<file path="src/rtl/video_pkg.sv">
// rtl/video_pkg.sv - shared types and defaults for the video write queue
package video_pkg;

  localparam int          FIFO_DEPTH_DEF   = 8;
  localparam int          SCREEN_CELLS_DEF = 1200;
  localparam logic [15:0] BLANK_CHAR_DEF   = 16'h0000;

  typedef enum logic [1:0] {
    ST_IDLE  = 2'd0,
    ST_DRAIN = 2'd1,
    ST_CLEAR = 2'd2
  } vwq_state_t;

  typedef struct packed {
    logic [15:0] pos;
    logic [15:0] data;
  } vwq_entry_t;

endpackage

</file>
<file path="src/rtl/vwq_fifo.sv">
// rtl/vwq_fifo.sv - synchronous character-write queue with flush
module vwq_fifo
  import video_pkg::*;
#(
  parameter int DEPTH = FIFO_DEPTH_DEF
) (
  input  logic       clk,
  input  logic       rst_n,
  input  logic       push,
  input  vwq_entry_t wdata,
  input  logic       pop,
  input  logic       flush,
  output vwq_entry_t rdata,
  output logic       full,
  output logic       empty
);

  localparam int AW = $clog2(DEPTH);

  vwq_entry_t    mem [DEPTH];
  logic [AW:0]   wr_ptr;
  logic [AW:0]   rd_ptr;
  logic [AW-1:0] wr_idx;

  // A flush rewinds both pointers; a push in the same cycle lands in slot 0.
  assign wr_idx = flush ? '0 : wr_ptr[AW-1:0];

  assign rdata = mem[rd_ptr[AW-1:0]];
  assign empty = (wr_ptr == rd_ptr);
  assign full  = (wr_ptr[AW] != rd_ptr[AW]) && (wr_ptr[AW-1:0] == rd_ptr[AW-1:0]);

  // Pointer update: flush wins over pop, and keeps a same-cycle push.
  always_ff @(posedge clk or negedge rst_n) begin
    if (!rst_n) begin
      wr_ptr <= '0;
      rd_ptr <= '0;
    end else if (flush) begin
      rd_ptr <= '0;
      wr_ptr <= push ? (AW+1)'(1) : '0;
    end else begin
      if (push) wr_ptr <= wr_ptr + (AW+1)'(1);
      if (pop)  rd_ptr <= rd_ptr + (AW+1)'(1);
    end
  end

  // Storage write; contents are don't-care until the pointers cover them.
  always_ff @(posedge clk) begin
    if (push) mem[wr_idx] <= wdata;
  end

endmodule

</file>
<file path="src/rtl/video_write_queue.sv">
// rtl/video_write_queue.sv - queues CPU character writes and screen clears into video RAM
module video_write_queue
  import video_pkg::*;
#(
  parameter int          FIFO_DEPTH   = FIFO_DEPTH_DEF,
  parameter int          SCREEN_CELLS = SCREEN_CELLS_DEF,
  parameter logic [15:0] BLANK_CHAR   = BLANK_CHAR_DEF
) (
  input  logic        wire_clock,
  input  logic        wire_reset,
  input  logic        videoflag,
  input  logic [15:0] bus_vga_pos,
  input  logic [15:0] bus_vga_char,
  input  logic        clear_req,
  input  logic        vram_ready,
  output logic        vram_we,
  output logic [15:0] vram_addr,
  output logic [15:0] vram_data,
  output logic        fifo_full,
  output logic        busy,
  output logic        overflow,
  output logic        range_err
);

  vwq_state_t  state, state_next;
  logic        flag_q;
  logic        edge_arm;
  logic        req;
  logic        in_range;
  logic        push, pop, clr_issue;
  logic        drop_full, drop_range;
  logic        fifo_empty;
  logic [15:0] clr_cnt;
  vwq_entry_t  head;

  // edge_arm stays low for the first clock after reset so a videoflag that is
  // already high at release only loads flag_q and is not taken as a request.
  assign req      = edge_arm & videoflag & ~flag_q;
  assign in_range = (bus_vga_pos < 16'(SCREEN_CELLS));

  // A flush frees the whole queue, so a clear cycle always has room for the request.
  assign push       = req & in_range & (~fifo_full | pop | clear_req);
  assign drop_full  = req & in_range & fifo_full & ~pop & ~clear_req;
  assign drop_range = req & ~in_range;

  assign busy = ~fifo_empty | (state == ST_CLEAR);

  vwq_fifo #(
    .DEPTH (FIFO_DEPTH)
  ) u_fifo (
    .clk   (wire_clock),
    .rst_n (wire_reset),
    .push  (push),
    .wdata ('{pos: bus_vga_pos, data: bus_vga_char}),
    .pop   (pop),
    .flush (clear_req),
    .rdata (head),
    .full  (fifo_full),
    .empty (fifo_empty)
  );

  // Videoflag edge detector with its post-reset arming bit.
  always_ff @(posedge wire_clock or negedge wire_reset) begin
    if (!wire_reset) begin
      flag_q   <= 1'b0;
      edge_arm <= 1'b0;
    end else begin
      flag_q   <= videoflag;
      edge_arm <= 1'b1;
    end
  end

  // State register and clear address counter.
  always_ff @(posedge wire_clock or negedge wire_reset) begin
    if (!wire_reset) begin
      state   <= ST_IDLE;
      clr_cnt <= '0;
    end else begin
      state <= state_next;
      if (clear_req)      clr_cnt <= '0;
      else if (clr_issue) clr_cnt <= clr_cnt + 16'd1;
    end
  end

  // Next state plus the pop / clear-issue strobes; clear_req overrides everything.
  always_comb begin
    state_next = state;
    pop        = 1'b0;
    clr_issue  = 1'b0;
    case (state)
      ST_IDLE: begin
        if (push || !fifo_empty) state_next = ST_DRAIN;
      end
      ST_DRAIN: begin
        pop = ~fifo_empty & vram_ready & ~clear_req;
        if (fifo_empty && !push) state_next = ST_IDLE;
      end
      ST_CLEAR: begin
        clr_issue = vram_ready & ~clear_req;
        if (clr_issue && clr_cnt == 16'(SCREEN_CELLS - 1))
          state_next = (!fifo_empty || push) ? ST_DRAIN : ST_IDLE;
      end
      default: state_next = ST_IDLE;
    endcase
    if (clear_req) state_next = ST_CLEAR;
  end

  // Registered video RAM write port; address and data hold between writes.
  always_ff @(posedge wire_clock or negedge wire_reset) begin
    if (!wire_reset) begin
      vram_we   <= 1'b0;
      vram_addr <= '0;
      vram_data <= '0;
    end else begin
      vram_we <= pop | clr_issue;
      if (pop) begin
        vram_addr <= head.pos;
        vram_data <= head.data;
      end else if (clr_issue) begin
        vram_addr <= clr_cnt;
        vram_data <= BLANK_CHAR;
      end
    end
  end

  // Sticky drop flags, cleared by a screen clear.
  always_ff @(posedge wire_clock or negedge wire_reset) begin
    if (!wire_reset) begin
      overflow  <= 1'b0;
      range_err <= 1'b0;
    end else begin
      overflow  <= (overflow  & ~clear_req) | drop_full;
      range_err <= (range_err & ~clear_req) | drop_range;
    end
  end

endmodule

</file>
<file path="config.mk">
export PLATFORM = asap7
export DESIGN_NAME = video_write_queue
export DESIGN_NICKNAME = d
export VERILOG_FILES = /design/src/rtl/video_pkg.sv /design/src/rtl/vwq_fifo.sv /design/src/rtl/video_write_queue.sv
export SDC_FILE = /design/constraint.sdc
export NUM_CORES = 1
export LEC_CHECK = 0
export ABC_CLOCK_PERIOD_IN_PS = 430
export BUFFER_PORTS_ARGS = -buffer_cell BUFx2_ASAP7_75t_R
export CORE_AREA = 2 2 21.1 21.3
export CORNER = BC
export CTS_CLUSTER_DIAMETER = 8
export DETAILED_ROUTE_END_ITERATION = 12
export DIE_AREA = 0 0 23.1 23.3
export GPL_TIMING_DRIVEN = 0
export PLACE_DENSITY = 0.79
export SETUP_SLACK_MARGIN = 30.0
export SLEW_MARGIN = 20
export SYNTH_ARGS = -nofsm -noshare
export SYNTH_HDL_FRONTEND = slang
export SYNTH_HIERARCHICAL = 1
export SYNTH_MINIMUM_KEEP_SIZE = 0
export SYNTH_SLANG_ARGS = --single-unit
</file>
<file path="constraint.sdc">
# times in ps, capacitances in fF
create_clock -name wire_clock -period 430 [get_ports wire_clock]
set_clock_uncertainty 10 [all_clocks]
set_input_delay 43 -clock wire_clock [delete_from_list [all_inputs] [get_ports wire_clock]]
set_output_delay 43 -clock wire_clock [all_outputs]
set_load 3 [all_outputs]
</file>
==> results of run 1 <==
## metal layers
layer / GRT usage / part of all wire / wire [um] / vias up
M1: - / - / - / 5818
M2: 0.2754 / 0.34 / 1853 / 8534
M3: 0.2472 / 0.48 / 2649 / 1390
M4: 0.03217 / 0.15 / 826 / 130
M5: 0.02464 / 0.028 / 154 / 0
M6: 0 / 0 / 0 / 0
M7: 0 / 0 / 0 / -
## synthesized netlist by cell type, types with 2 or more instances
master                   number  area [sq um]
INVx1_ASAP7_75t_R           192         8.398
AO21x1_ASAP7_75t_R          232         20.30
BUFx4f_ASAP7_75t_R            2        0.2333
BUFx12f_ASAP7_75t_R           8         2.100
TIEHIx1_ASAP7_75t_R           2       0.08748
AND5x2_ASAP7_75t_R            2        0.5832
XNOR2x2_ASAP7_75t_R          14         2.245
AO221x1_ASAP7_75t_R          12         1.750
DFFHQNx1_ASAP7_75t_R        256         74.65
OR4x2_ASAP7_75t_R             3        0.3499
AND2x2_ASAP7_75t_R           15         1.312
AND3x1_ASAP7_75t_R           41         3.587
OR5x1_ASAP7_75t_R             6        0.6998
OR3x1_ASAP7_75t_R             6        0.5249
BUFx2_ASAP7_75t_R            64         4.666
BUFx6f_ASAP7_75t_R           28         4.082
AO21x2_ASAP7_75t_R           56         5.715
OA21x2_ASAP7_75t_R            5        0.5103
NOR2x1_ASAP7_75t_R          263         23.01
AND2x4_ASAP7_75t_R            2        0.2916
NAND2x1_ASAP7_75t_R         139         12.16
AND4x1_ASAP7_75t_R            6        0.6124
AND5x1_ASAP7_75t_R            3        0.3499
DFFASRHQNx1_ASAP7_75t_R      63         23.88
INVx2_ASAP7_75t_R             4        0.2333
OR4x1_ASAP7_75t_R            39         3.980
INVx3_ASAP7_75t_R             2        0.1458
OA211x2_ASAP7_75t_R         136         15.86
NOR2x2_ASAP7_75t_R            2        0.2916
BUFx3_ASAP7_75t_R            12         1.050
OAI21x1_ASAP7_75t_R           2        0.2333
## power by group through the flow
stage	clock, mW	combinational (mW)	sequential (mW)
after detailed placement	0	0.112	1.09
after CTS	0.887	0.128	1.06
after global routing	0.924	0.134	1.06
after floorplan	0	0.0747	1.09
after global placement	0	0.112	1.09
final	0.889	0.129	1.06
## repair_timing
| action | 4_1_cts | 5_1_grt |
|---|---|---|
| endpoints found under the hold margin | 263 | 0 |
| gates resized for setup | 0 | 0 |
| hold buffers | 75 | 0 |
## cell families (layout without fill, tap and decap cells)
group                     after synthesis  in the layout  share of synthesized area
AOI/OAI and AO/OA                     446            446                     0.2088
xor gates and xnor gates               15             15                    0.01117
buffers and inverters                 312            527                    0.09706
DFF                                   319            319                     0.4574
other                                   2             64                  0.0004061
and+or+nand+nor                       533            533                     0.2252
## final cells by class
class,instances,share of cell area
Inverter,198,0.03628
Tap cell,140,0.01687
Multi-Input combinational cell,994,0.3964
Sequential cell,319,0.4073
Clock buffer,65,0.03640
Tie cell,64,0.01157
Timing Repair Buffer,148,0.04460
Buffer,114,0.05014
Clock inverter,2,0.0004821
## critical path: cells and delay by family, from the launching register on
family | cells | cell delay (ps)
flops | 1 | 42
xor+xnor | 1 | 27
compound gates | 2 | 38
simple gates | 5 | 106
buf+inv | 6 | 131
## per-stage QoR
stage / util / cells / setup slack (ps) / hold slack [ps]
floorplan: - / 1689 / 87.82 / 16.10
global placement: 0.6334 / 1902 / 61.54 / 37.72
detailed placement: 0.6334 / 1902 / 60.48 / 37.82
CTS: 0.6734 / 2044 / 61.55 / 3.088
global route: 0.6734 / 2044 / 48.21 / 2.066
finish: 0.6734 / 2044 / 54.18 / 6.234
## registers in the layout (all words and copies together) (netlist names), 2 cells and up
register and cells:
vram_data 16, u_fifo/mem 256, u_fifo/rd_ptr 4, clr_cnt 16, vram_addr 16, u_fifo/wr_ptr 4, state 2
## worst paths after layout
check                      slack [ps]  cells past startpoint             start           endpoint
max reg2reg                        54                     14  u_fifo/rd_ptr[0]  u_fifo/mem[4][26]
max                                54                     14  u_fifo/rd_ptr[0]  u_fifo/mem[4][26]
min in group asynchronous           8                      1        wire_reset      vram_addr[13]
min                                 6                      4   bus_vga_char[1]   u_fifo/mem[2][1]
min reg2reg                        39                      2         range_err          range_err
max in group asynchronous         354                      1        wire_reset      vram_data[10]
==> metrics list, run 1 <==
- Run status: completed
- Sequential-to-total area share from yosys stat: 0.4574
* Switching part of the total power: 0.2279
- The final hold violation count came to 0.
- Summed over all cells, the static leakage comes to 161.8 nW.
* Wire length per cell after detailed routing: 2.683 um
- Worst setup path category: reg2reg
- Switching Power: 473.5 uW
* Master of the slowest instance on the critical path: DFFASRHQNx1_ASAP7_75t_R
* Vias post-DR: 15.87k
- Relative to the synthesized area, the layout overhead comes to 12.30%.
* Number of primary I/O pins: 74
* Max-cap violations: 0
- In this run the worst path has a maximum fanout of 10.
- The internal power of the cells totals 1.604 mW.
- After detailed placement, the total cell area comes to 227.5 sq um.
- 0 antenna diodes ended up in the layout.
- The total overflow left after global routing is 0.
- Overall global routing resource usage: 0.1195
- After filler insertion, the fill cell instance count of the layout stands at 1856.
- In this run, synthesis produced a sequential element count of 319.
- First-pass GRT wire length: 8009 um
- Entering global routing, the biggest net connects 64 pins.
- Once detail routing completed, the nets flagged for antenna violations numbered 0.
- In the layout the commonest cells are 263 x NOR2x1_ASAP7_75t_R, 256 x DFFHQNx1_ASAP7_75t_R, 232 x AO21x1_ASAP7_75t_R, 230 x BUFx2_ASAP7_75t_R, 193 x INVx1_ASAP7_75t_R.
* FF/Latch Area: 98.53 sq um
* Category of the worst setup path capture point: flip-flop
- Remaining routing DRC violations: 0
- Detailed placement ended at an HPWL of 3694 um.
- Synthesis handed over a netlist of 1627 instances.
- The first routing iteration left 417 violations.
- Syn Std Cell Area: 215.4 sq um
- Fraction of registers with async set/reset: 0.1975
- The path class of the tightest hold or removal check is in2reg.
* Final critical-path required period: 375.8 ps
- The H-tree was split into 2 levels.
- Number of port buffers: 73
* Clock network fraction of design power: 0.428
- Pwr Density: 8587 mW/mm^2
* Kind of start point of the critical path: flip-flop
* Flop pwr share: 0.510
- CTS tree: done
* Synth Area per Inst: 0.1324 sq um
- Die H: 23.30 um
* Number of distinct standard cells referenced by the synthesized netlist: 41
- Maximum clock rate: 2661 MHz
* Highest cell delay on the worst timing path: 42 ps
- The initial utilization of the core area, before any placement, comes to 0.5996.
- The library cell used most frequently in the layout, excluding fill and tap cells, is NOR2x1_ASAP7_75t_R.
- The first detailed-routing pass took 4 iterations.
* Clock root buffer master: BUFx4_ASAP7_75t_R
- The worst-case IR drop observed on VDD is 2884 uV.
- In the final layout, the multi-input gates occupy 95.89 sq um.
- Of the available clock period, the critical path in the final layout requires 0.8740.
* Power after layout: 2.077 mW
* Count of endpoints failing setup in the final report: 0
- For the pin with the worst max-slew slack, the measured transition is 234.7 ps.
- Floorplan die width: 23.10 um
- The via count of the first global-routing pass was 14.10k.
* Core Region: 359.3 sq um
- Final design instance area without fill: 241.9 sq um
- The floorplan has 70 rows.
- Fraction of layout instances using a drive strength above 1: 0.3030
- CP Cell Sequence: BUFx6f, BUFx3, XNOR2x2, AND3x1, AND2x2, OR5x1, BUFx2, NAND2x1, OA21x2, BUFx3, AND5x1, BUFx6f, BUFx2, AO21x1
- After routing, the total negative slack on setup checks comes to 0 ps.
* Unrepaired setup endpoints after global routing: false
* Total die area: 538.2 sq um
* CTS max path bufs: 3
* Arrival time at the worst endpoint: 428 ps
- Dominant register cell in the synthesized netlist: DFFHQNx1_ASAP7_75t_R
* Worst slew slack as a fraction of its limit: 0.2666
- Latest clock arrival within the worst-skew pair: 73 ps
* Post-DR vias/cell: 7.765
- During synthesis, Yosys emitted a total of 33 warnings.
- CTS sink cnt: 319
- The max-slew violation count was 0.
- Final estimated routing congestion in global placement: 0.6009
- After the last flow step, the layout net total stands at 1914.
- Post-CTS timing repair inserted 0 buffers for setup.
- Inserted Clock Buffers: 38
- Data on the critical path is required at its endpoint by 482 ps.
* Combinational group share of total power: 0.062
- Clk slew on worst S/H paths: 12 ps
- Total Routed Length: 5484 um
Note: power is estimated with default switching activity, not from simulation.
==> run 2: changes to the inputs <==
- GPL_TIMING_DRIVEN: 0 -> default
==> run 2 against run 1 <==
  * Fmax decreased by 0.35%
  * Wire length shrank 22%
  * Combinational power shrank 3%
  * Clock power is 5.4% higher
  * Critical path depth decreased by 4
  * Largest power group unchanged
  * First-iteration DRC count fell by 5.3%
  * Register-to-register slack is essentially flat
  * Power up 2.1%
  * Critical path type unchanged
==> metrics list, run 2 (same netlist as run 1, synthesis figures left out) <==
- The highest metal layer used by the detailed router was M5 (unchanged).
* Peak ir drop on the vdd network: 3217 uV (was 2884 uV)
- The post-cts resize count is 0 (unchanged).
- The post-CTS setup buffer count was 0 (unchanged).
- The slew of the pin with the lowest slew margin came to 225.1 ps (was 234.7 ps).
- Run status: completed (unchanged).
* Worst setup path category: reg2reg (unchanged)
- Arrival time at the worst endpoint: 423 ps (was 428 ps)
* Diode count: 0 (unchanged)
- Final estimated routing congestion in global placement: 0.5662 (was 0.6009)
- Floorplan die width: 23.10 um (unchanged)
- Pwr Density: 9058 mW/mm^2 (was 8587 mW/mm^2)
* Clk slew on worst S/H paths: 12 ps (about the same)
- The leakage power figure is 151.0 nW (was 161.8 nW).
* Vias post-DR: 14.28k (was 15.87k)
- Hold slack final: 3.260 ps (was 6.234 ps)
- The starting density of the core is 0.5996 (unchanged).
* Number of primary I/O pins: 74 (unchanged)
* Largest fanout of any net on the critical path: 34 (was 10)
- The setup slack on the worst flop-to-flop path is 53 ps (was 54 ps).
- The ratio of final minimum period to clock period is 0.8771 (was 0.8740).
- The M4 wirelength from detailed routing was 514 um (was 826 um).
* Aggregate negative setup slack: 0 ps (unchanged)
- Endpoint of the worst-slack reg-to-reg timing path: vram_addr[0] (was u_fifo/mem[4][26])
- The TritonCTS clock tree is done (unchanged).
* Hold Crit Class: in2async (was in2reg)
- Total Routed Length: 4271 um (was 5484 um)
* Kind of start point of the critical path: flip-flop (unchanged)
* Clock H-tree levels: 2 (unchanged)
- The maximum operating frequency is 2652 MHz (was 2661 MHz).
- Number of global-route vias before repair: 13.15k (was 14.10k)
- The count of antenna-violating nets left after detailed routing is 0 (unchanged).
- The length of routed M3 wiring was 2007 um (was 2649 um).
- Commonest non-fill, non-tap cell in the layout: NOR2x1_ASAP7_75t_R (unchanged)
- The all-layer global routing usage was 0.09483 (was 0.1195).
- The critical path endpoint category was a flip-flop (unchanged).
* Flip-flop count of the largest register after layout: 256 (unchanged)
* Filler cells: 1812 (was 1856)
- Largest register by flop count: u_fifo/mem (unchanged)
* Placement-stage cell area: 219.3 sq um (was 227.5 sq um)
- CTS max path bufs: 3 (unchanged)
- Remaining routing DRC violations: 0 (unchanged)
* DPL Wire Length: 2682 um (was 3694 um)
* Layout Nets: 1827 (was 1914)
- The area of all placed cells without fillers came to 234.2 sq um (was 241.9 sq um).
- Count of endpoints failing setup in the final report: 0 (unchanged)
* Max-cap violations: 0 (unchanged)
* Post-DR vias/cell: 7.294 (was 7.765)
- The die span in y came to 23.30 um (unchanged).
* Number of port buffers: 73 (unchanged)
- The clock insertion delay at the later pin of the skew report is 71 ps (was 73 ps).
- Fraction of layout instances using a drive strength above 1: 0.2724 (was 0.3030)
- 1st-iter DRT viols: 395 (was 417)
* Core Rows: 70 (unchanged)
- The number of buffers created by CTS is 37 (was 38).
- The root buffer cell was BUFx4_ASAP7_75t_R (unchanged).
- Growth of design area from synthesis to finish: 8.711% (was 12.30%)
- Final Hold Fails: 0 (unchanged)
- CTS sink cnt: 319 (unchanged)
- The total core area is 359.3 sq um (unchanged).
- First-pass detailed-route iteration total: 4 (unchanged)
- Worst slew slack as a fraction of its limit: 0.2965 (was 0.2666)
- Remaining global-route overflow: 0 (unchanged)
- The global-route wire length before repair came to 6703 um (was 8009 um).
- Final-report max-slew violation count: 0 (unchanged)
- Unrepaired setup endpoints after global routing: false (unchanged).
- Leading cell types in the layout, fill and taps excluded: 263 x NOR2x1_ASAP7_75t_R, 256 x DFFHQNx1_ASAP7_75t_R, 232 x AO21x1_ASAP7_75t_R, 193 x INVx1_ASAP7_75t_R, 159 x BUFx2_ASAP7_75t_R (was 263 x NOR2x1_ASAP7_75t_R, 256 x DFFHQNx1_ASAP7_75t_R, 232 x AO21x1_ASAP7_75t_R, 230 x BUFx2_ASAP7_75t_R, 193 x INVx1_ASAP7_75t_R).
* Count of cells along the worst register-to-register path: 10 (was 14)
- The critical register-to-register path startpoint is u_fifo/wr_ptr[0] (was u_fifo/rd_ptr[0]).
* Largest net degree at the start of global routing: 64 (unchanged)
- The die outline area came to 538.2 sq um (unchanged).
- The routed length per instance came to 2.182 um (was 2.683 um).
- M2 WL: 1654 um (was 1853 um)
* Final critical-path required period: 377.1 ps (was 375.8 ps)
- The share of the core filled with cells in the final layout came to 0.6519 (was 0.6734).
* Data required time of the critical path: 476 ps (was 482 ps)
## run 2: area by class of cell
class | instances | area (sq um) | share of cell area
Tap cell | 140 | 4.082 | 0.01743
Clock buffer | 62 | 9.273 | 0.03960
Timing Repair Buffer | 176 | 14.01 | 0.05983
Clock inverter | 4 | 0.2624 | 0.001121
Tie cell | 64 | 2.799 | 0.01195
Multi-Input combinational cell | 994 | 96.45 | 0.4118
Inverter | 198 | 8.777 | 0.03748
Sequential cell | 319 | 98.53 | 0.4207
## run 2: power by group
group	internal, mW	switching [mW]
sequential	1.05	0.0123
combinational	0.0634	0.0619
clock	0.541	0.396
total	1.65	0.470
## run 2: critical path, stage by stage, from the launching register on
cell and delay (ps):
DFFASRHQNx1_ASAP7_75t_R 69, XNOR2x2_ASAP7_75t_R 32, AND3x1_ASAP7_75t_R 14, AND2x2_ASAP7_75t_R 16
OR5x1_ASAP7_75t_R 37, BUFx3_ASAP7_75t_R 38, INVx1_ASAP7_75t_R 50, BUFx3_ASAP7_75t_R 41
NAND2x1_ASAP7_75t_R 9, OA211x2_ASAP7_75t_R 28, INVx1_ASAP7_75t_R 7
## run 2: repair_timing
| item | 4_1_cts | 5_1_grt |
|---|---|---|
| endpoints found under the hold margin | 262 | 0 |
| setup endpoints to repair | 0 | 0 |
| hold buffers | 74 | 0 |
## run 2: worst max path at each step
stage | from | to
4_1_cts | u_fifo/rd_ptr[2] | vram_addr[0]
2_1_floorplan | u_fifo/rd_ptr[0] | u_fifo/mem[4][10]
3_3_place_gp | u_fifo/rd_ptr[2] | vram_addr[0]
3_5_place_dp | u_fifo/wr_ptr[0] | vram_addr[0]
6_report | u_fifo/wr_ptr[0] | vram_addr[0]
5_1_grt | u_fifo/rd_ptr[2] | vram_addr[0]
## run 2: through the flow
| stage | instances | worst slack [ps] | total power [mW] |
|---|---|---|---|
| 6_report | 1957 | 52.86 | 2.121 |
| 5_1_grt | 1957 | 41.81 | 2.168 |
| 4_1_cts | 1957 | 58.82 | 2.126 |
| 3_5_place_dp | 1817 | 63.39 | 1.202 |
| 3_3_place_gp | 1817 | 65.83 | 1.201 |
| 2_1_floorplan | 1689 | 87.82 | 1.166 |
## run 2: metal layers
layer | track usage | up-vias
M7 | 0 | -
M6 | 0 | 0
M5 | 0.01687 | 0
M4 | 0.02334 | 99
M3 | 0.1889 | 906
M2 | 0.2311 | 7626
M1 | - | 5644
==> run 3: changes to the inputs <==
--- a/config.mk
+++ b/config.mk
@@ -9,3 +9,3 @@
 export BUFFER_PORTS_ARGS = -buffer_cell BUFx2_ASAP7_75t_R
-export CORE_AREA = 2 2 21.1 21.3
+export CORE_AREA = 2 2 22.1 20.3
 export CORNER = BC
@@ -13,4 +13,4 @@
 export DETAILED_ROUTE_END_ITERATION = 12
-export DIE_AREA = 0 0 23.1 23.3
-export PLACE_DENSITY = 0.79
+export DIE_AREA = 0 0 24.1 22.3
+export PLACE_DENSITY = 0.8
 export SETUP_SLACK_MARGIN = 30.0
--- a/constraint.sdc
+++ b/constraint.sdc
@@ -5,2 +5,2 @@
 set_output_delay 43 -clock wire_clock [all_outputs]
-set_load 3 [all_outputs]
+set_load 5 [all_outputs]
==> run 3 against run 2 <==
  * Global-route usage is 0.13 points lower
  * Register-to-register slack hardly changed
  * Setup slack better by 1.3 ps
  * Wire length is 0.49% higher
  * Core utilization is 0.68 points lower
  * Die area is 0.15% lower
==> metrics list, run 3 (same netlist as run 1, synthesis figures left out) <==
- The class of the most critical hold timing path was in2reg (was in2async).
- The buffer levels on the longest clock path was 3 (unchanged).
* Worst slew slack as a fraction of its limit: 0.3144 (was 0.2965)
- Unrepaired setup endpoints after global routing: false (unchanged).
* Inserted Clock Buffers: 37 (unchanged)
* Total Routed Length: 4292 um (was 4271 um)
- The starting density of the core came to 0.5944 (was 0.5996).
- The global-route wire length before repair came to 6704 um (was 6703 um).
- The most common library cell in the layout ignoring fill and taps is NOR2x1_ASAP7_75t_R (unchanged).
- Latest clock arrival within the worst-skew pair: 71 ps (about the same)
* Remaining routing DRC violations: 0 (unchanged)
- Category of the worst setup path capture point: flip-flop (unchanged)
- 1st-iter DRT viols: 410 (was 395)
* CTS sink cnt: 319 (unchanged)
- Overall global routing resource usage: 0.09349 (was 0.09483)
- The data required time of the worst path came to 475 ps (was 476 ps).
* Growth of design area from synthesis to finish: 8.528% (was 8.711%)
* Clock network fraction of design power: 0.437 (was 0.442)
- Core Region: 362.4 sq um (was 359.3 sq um)
- Placement-stage cell area: 219.0 sq um (was 219.3 sq um)
* Number of global-route vias before repair: 13.15k (about the same)
- The via-per-instance ratio is 7.403 (was 7.294).
- Wire length per cell after detailed routing: 2.199 um (was 2.182 um)
* Fraction of layout instances using a drive strength above 1: 0.2728 (was 0.2724)
- The part of the power in combinational logic came to 0.061 (was 0.059).
* Final critical-path required period: 375.9 ps (was 377.1 ps)
- The total power of the final layout was 2.107 mW (was 2.121 mW).
- The number of antenna cells inserted came to 0 (unchanged).
- Standby leakage power: 150.7 nW (was 151.0 nW)
- DPL Wire Length: 2707 um (was 2682 um)
* Aggregate negative setup slack: 0 ps (unchanged)
* Filler cells: 1861 (was 1812)
- The ratio of final minimum period to clock period was 0.8742 (was 0.8771).
- Floorplan die width: 24.10 um (was 23.10 um)
- Vias post-DR: 14.45k (was 14.28k)
- Flop pwr share: 0.502 (was 0.499)
* CTS tree: done (unchanged)
- Layout Nets: 1827 (unchanged)
- Total die area: 537.4 sq um (was 538.2 sq um)
- Largest net degree at the start of global routing: 107 (was 64)
- The die span in y is 22.30 um (was 23.30 um).
- The slew of the pin with the lowest slew margin is 219.4 ps (was 225.1 ps).
- The critical path startpoint category is a flip-flop (unchanged).
- Remaining global-route overflow: 0 (unchanged)
- The first-pass iteration count of the detailed router is 4 (unchanged).
- Final estimated routing congestion in global placement: 0.5623 (was 0.5662)
- The top fanout value on the critical path was 34 (unchanged).
- Detailed-routed wire length on M4: 427 um (was 514 um)
- The row count came to 67 (was 70).
- The number of port buffers is 73 (unchanged).
- Largest register by flop count: u_fifo/mem (unchanged)
* Flip-flop count of the largest register after layout: 256 (unchanged)
- Count of endpoints failing setup in the final report: 0 (unchanged)
* Peak ir drop on the vdd network: 3269 uV (was 3217 uV)
- Post-layout utilization of the core: 0.6451 (was 0.6519)
* Switching part of the total power: 0.2261 (was 0.2217)
- The power density of the placed cells came to 9012 mW/mm^2 (was 9058 mW/mm^2).
* Top routing layer used: M5 (unchanged)
* Maximum clock rate: 2660 MHz (was 2652 MHz)
- The max-cap check violation count was 0 (unchanged).
* Clk slew on worst S/H paths: 13 ps (was 12 ps)
- The count of antenna-violating nets left after detailed routing came to 0 (unchanged).
* Post-CTS Setup Repair Bufs: 0 (unchanged)
* Final Hold Fails: 0 (unchanged)
* Run status: completed (unchanged)
- M2 WL: 1651 um (was 1654 um)
* Internal portion of total power: 1.630 mW (was 1.651 mW)
* Total length of routed M3 wires: 2108 um (was 2007 um)
* Number of primary I/O pins: 74 (unchanged)
- The combined area of the multi-input logic cells came to 96.45 sq um (unchanged).
- The sequential cell area was 98.53 sq um (unchanged).
- The switching power was 476.4 uW (was 470.3 uW).
- The root buffer cell is BUFx4_ASAP7_75t_R (unchanged).
- The max-slew violation count came to 0 (unchanged).
- Final design instance area without fill: 233.8 sq um (was 234.2 sq um)
- The H-tree depth is 2 (unchanged).
- Worst setup path category: reg2reg (unchanged)
- The arrival time reported for the critical path endpoint was 420 ps (was 423 ps).
- Leading cell types in the layout, fill and taps excluded: 263 x NOR2x1_ASAP7_75t_R, 256 x DFFHQNx1_ASAP7_75t_R, 232 x AO21x1_ASAP7_75t_R, 193 x INVx1_ASAP7_75t_R, 161 x BUFx2_ASAP7_75t_R (was 263 x NOR2x1_ASAP7_75t_R, 256 x DFFHQNx1_ASAP7_75t_R, 232 x AO21x1_ASAP7_75t_R, 193 x INVx1_ASAP7_75t_R, 159 x BUFx2_ASAP7_75t_R)
## run 3: final timing paths
check,cells after the start,to,start,slack (ps)
max,10,vram_addr[0],u_fifo/rd_ptr[2],54
max in group asynchronous,1,vram_data[9],wire_reset,360
min in group asynchronous,1,overflow,wire_reset,9
min reg2reg,2,range_err,range_err,38
max reg2reg,10,vram_addr[0],u_fifo/rd_ptr[2],54
min,3,state[1],clear_req,5
## run 3: per-stage QoR
step	std cells	setup slack, ps	hold WS (ps)
floorplan	1689	87.49	16.10
global placement	1810	69.16	36.47
detailed placement	1810	64.98	36.47
CTS	1952	61.50	0.06363
global route	1952	47.29	0.4795
finish	1952	54.11	5.382
## run 3: final cells by class
cell class | count | area share
multi-input combinational | 994 | 0.4125
inverter | 198 | 0.03754
clock buffer | 63 | 0.03885
tie | 64 | 0.01197
clock inverter | 4 | 0.001060
sequential | 319 | 0.4215
timing repair buffer | 176 | 0.05987
tap | 134 | 0.01671
## run 3: power groups by stage
stage	Sequential [mW]	Combinational, mW	Clock (mW)
finish	1.06	0.128	0.920
global route	1.06	0.134	0.959
CTS	1.06	0.128	0.924
detailed placement	1.09	0.112	0
global placement	1.09	0.111	0
floorplan	1.09	0.0767	0
## run 3: metal layers
metal,vias to the layer above,global-route usage
M1,5645,-
M2,7820,0.2214
M3,867,0.1939
M4,118,0.01958
M5,0,0.01757
M6,0,0
M7,-,0
## run 3: critical path, stage by stage (launching register included)
cell and delay, ps:
DFFASRHQNx1_ASAP7_75t_R 68, XNOR2x2_ASAP7_75t_R 33, AND3x1_ASAP7_75t_R 15, AND2x2_ASAP7_75t_R 17, OR5x1_ASAP7_75t_R 37, BUFx3_ASAP7_75t_R 36, INVx1_ASAP7_75t_R 62, BUFx3_ASAP7_75t_R 31
NAND2x1_ASAP7_75t_R 7, OA211x2_ASAP7_75t_R 27, INVx1_ASAP7_75t_R 6
## run 3: what timing repair did
item                      CTS  global route
hold endpoints to repair  262             0
hold buffers               75             0
gates resized for setup     0             0
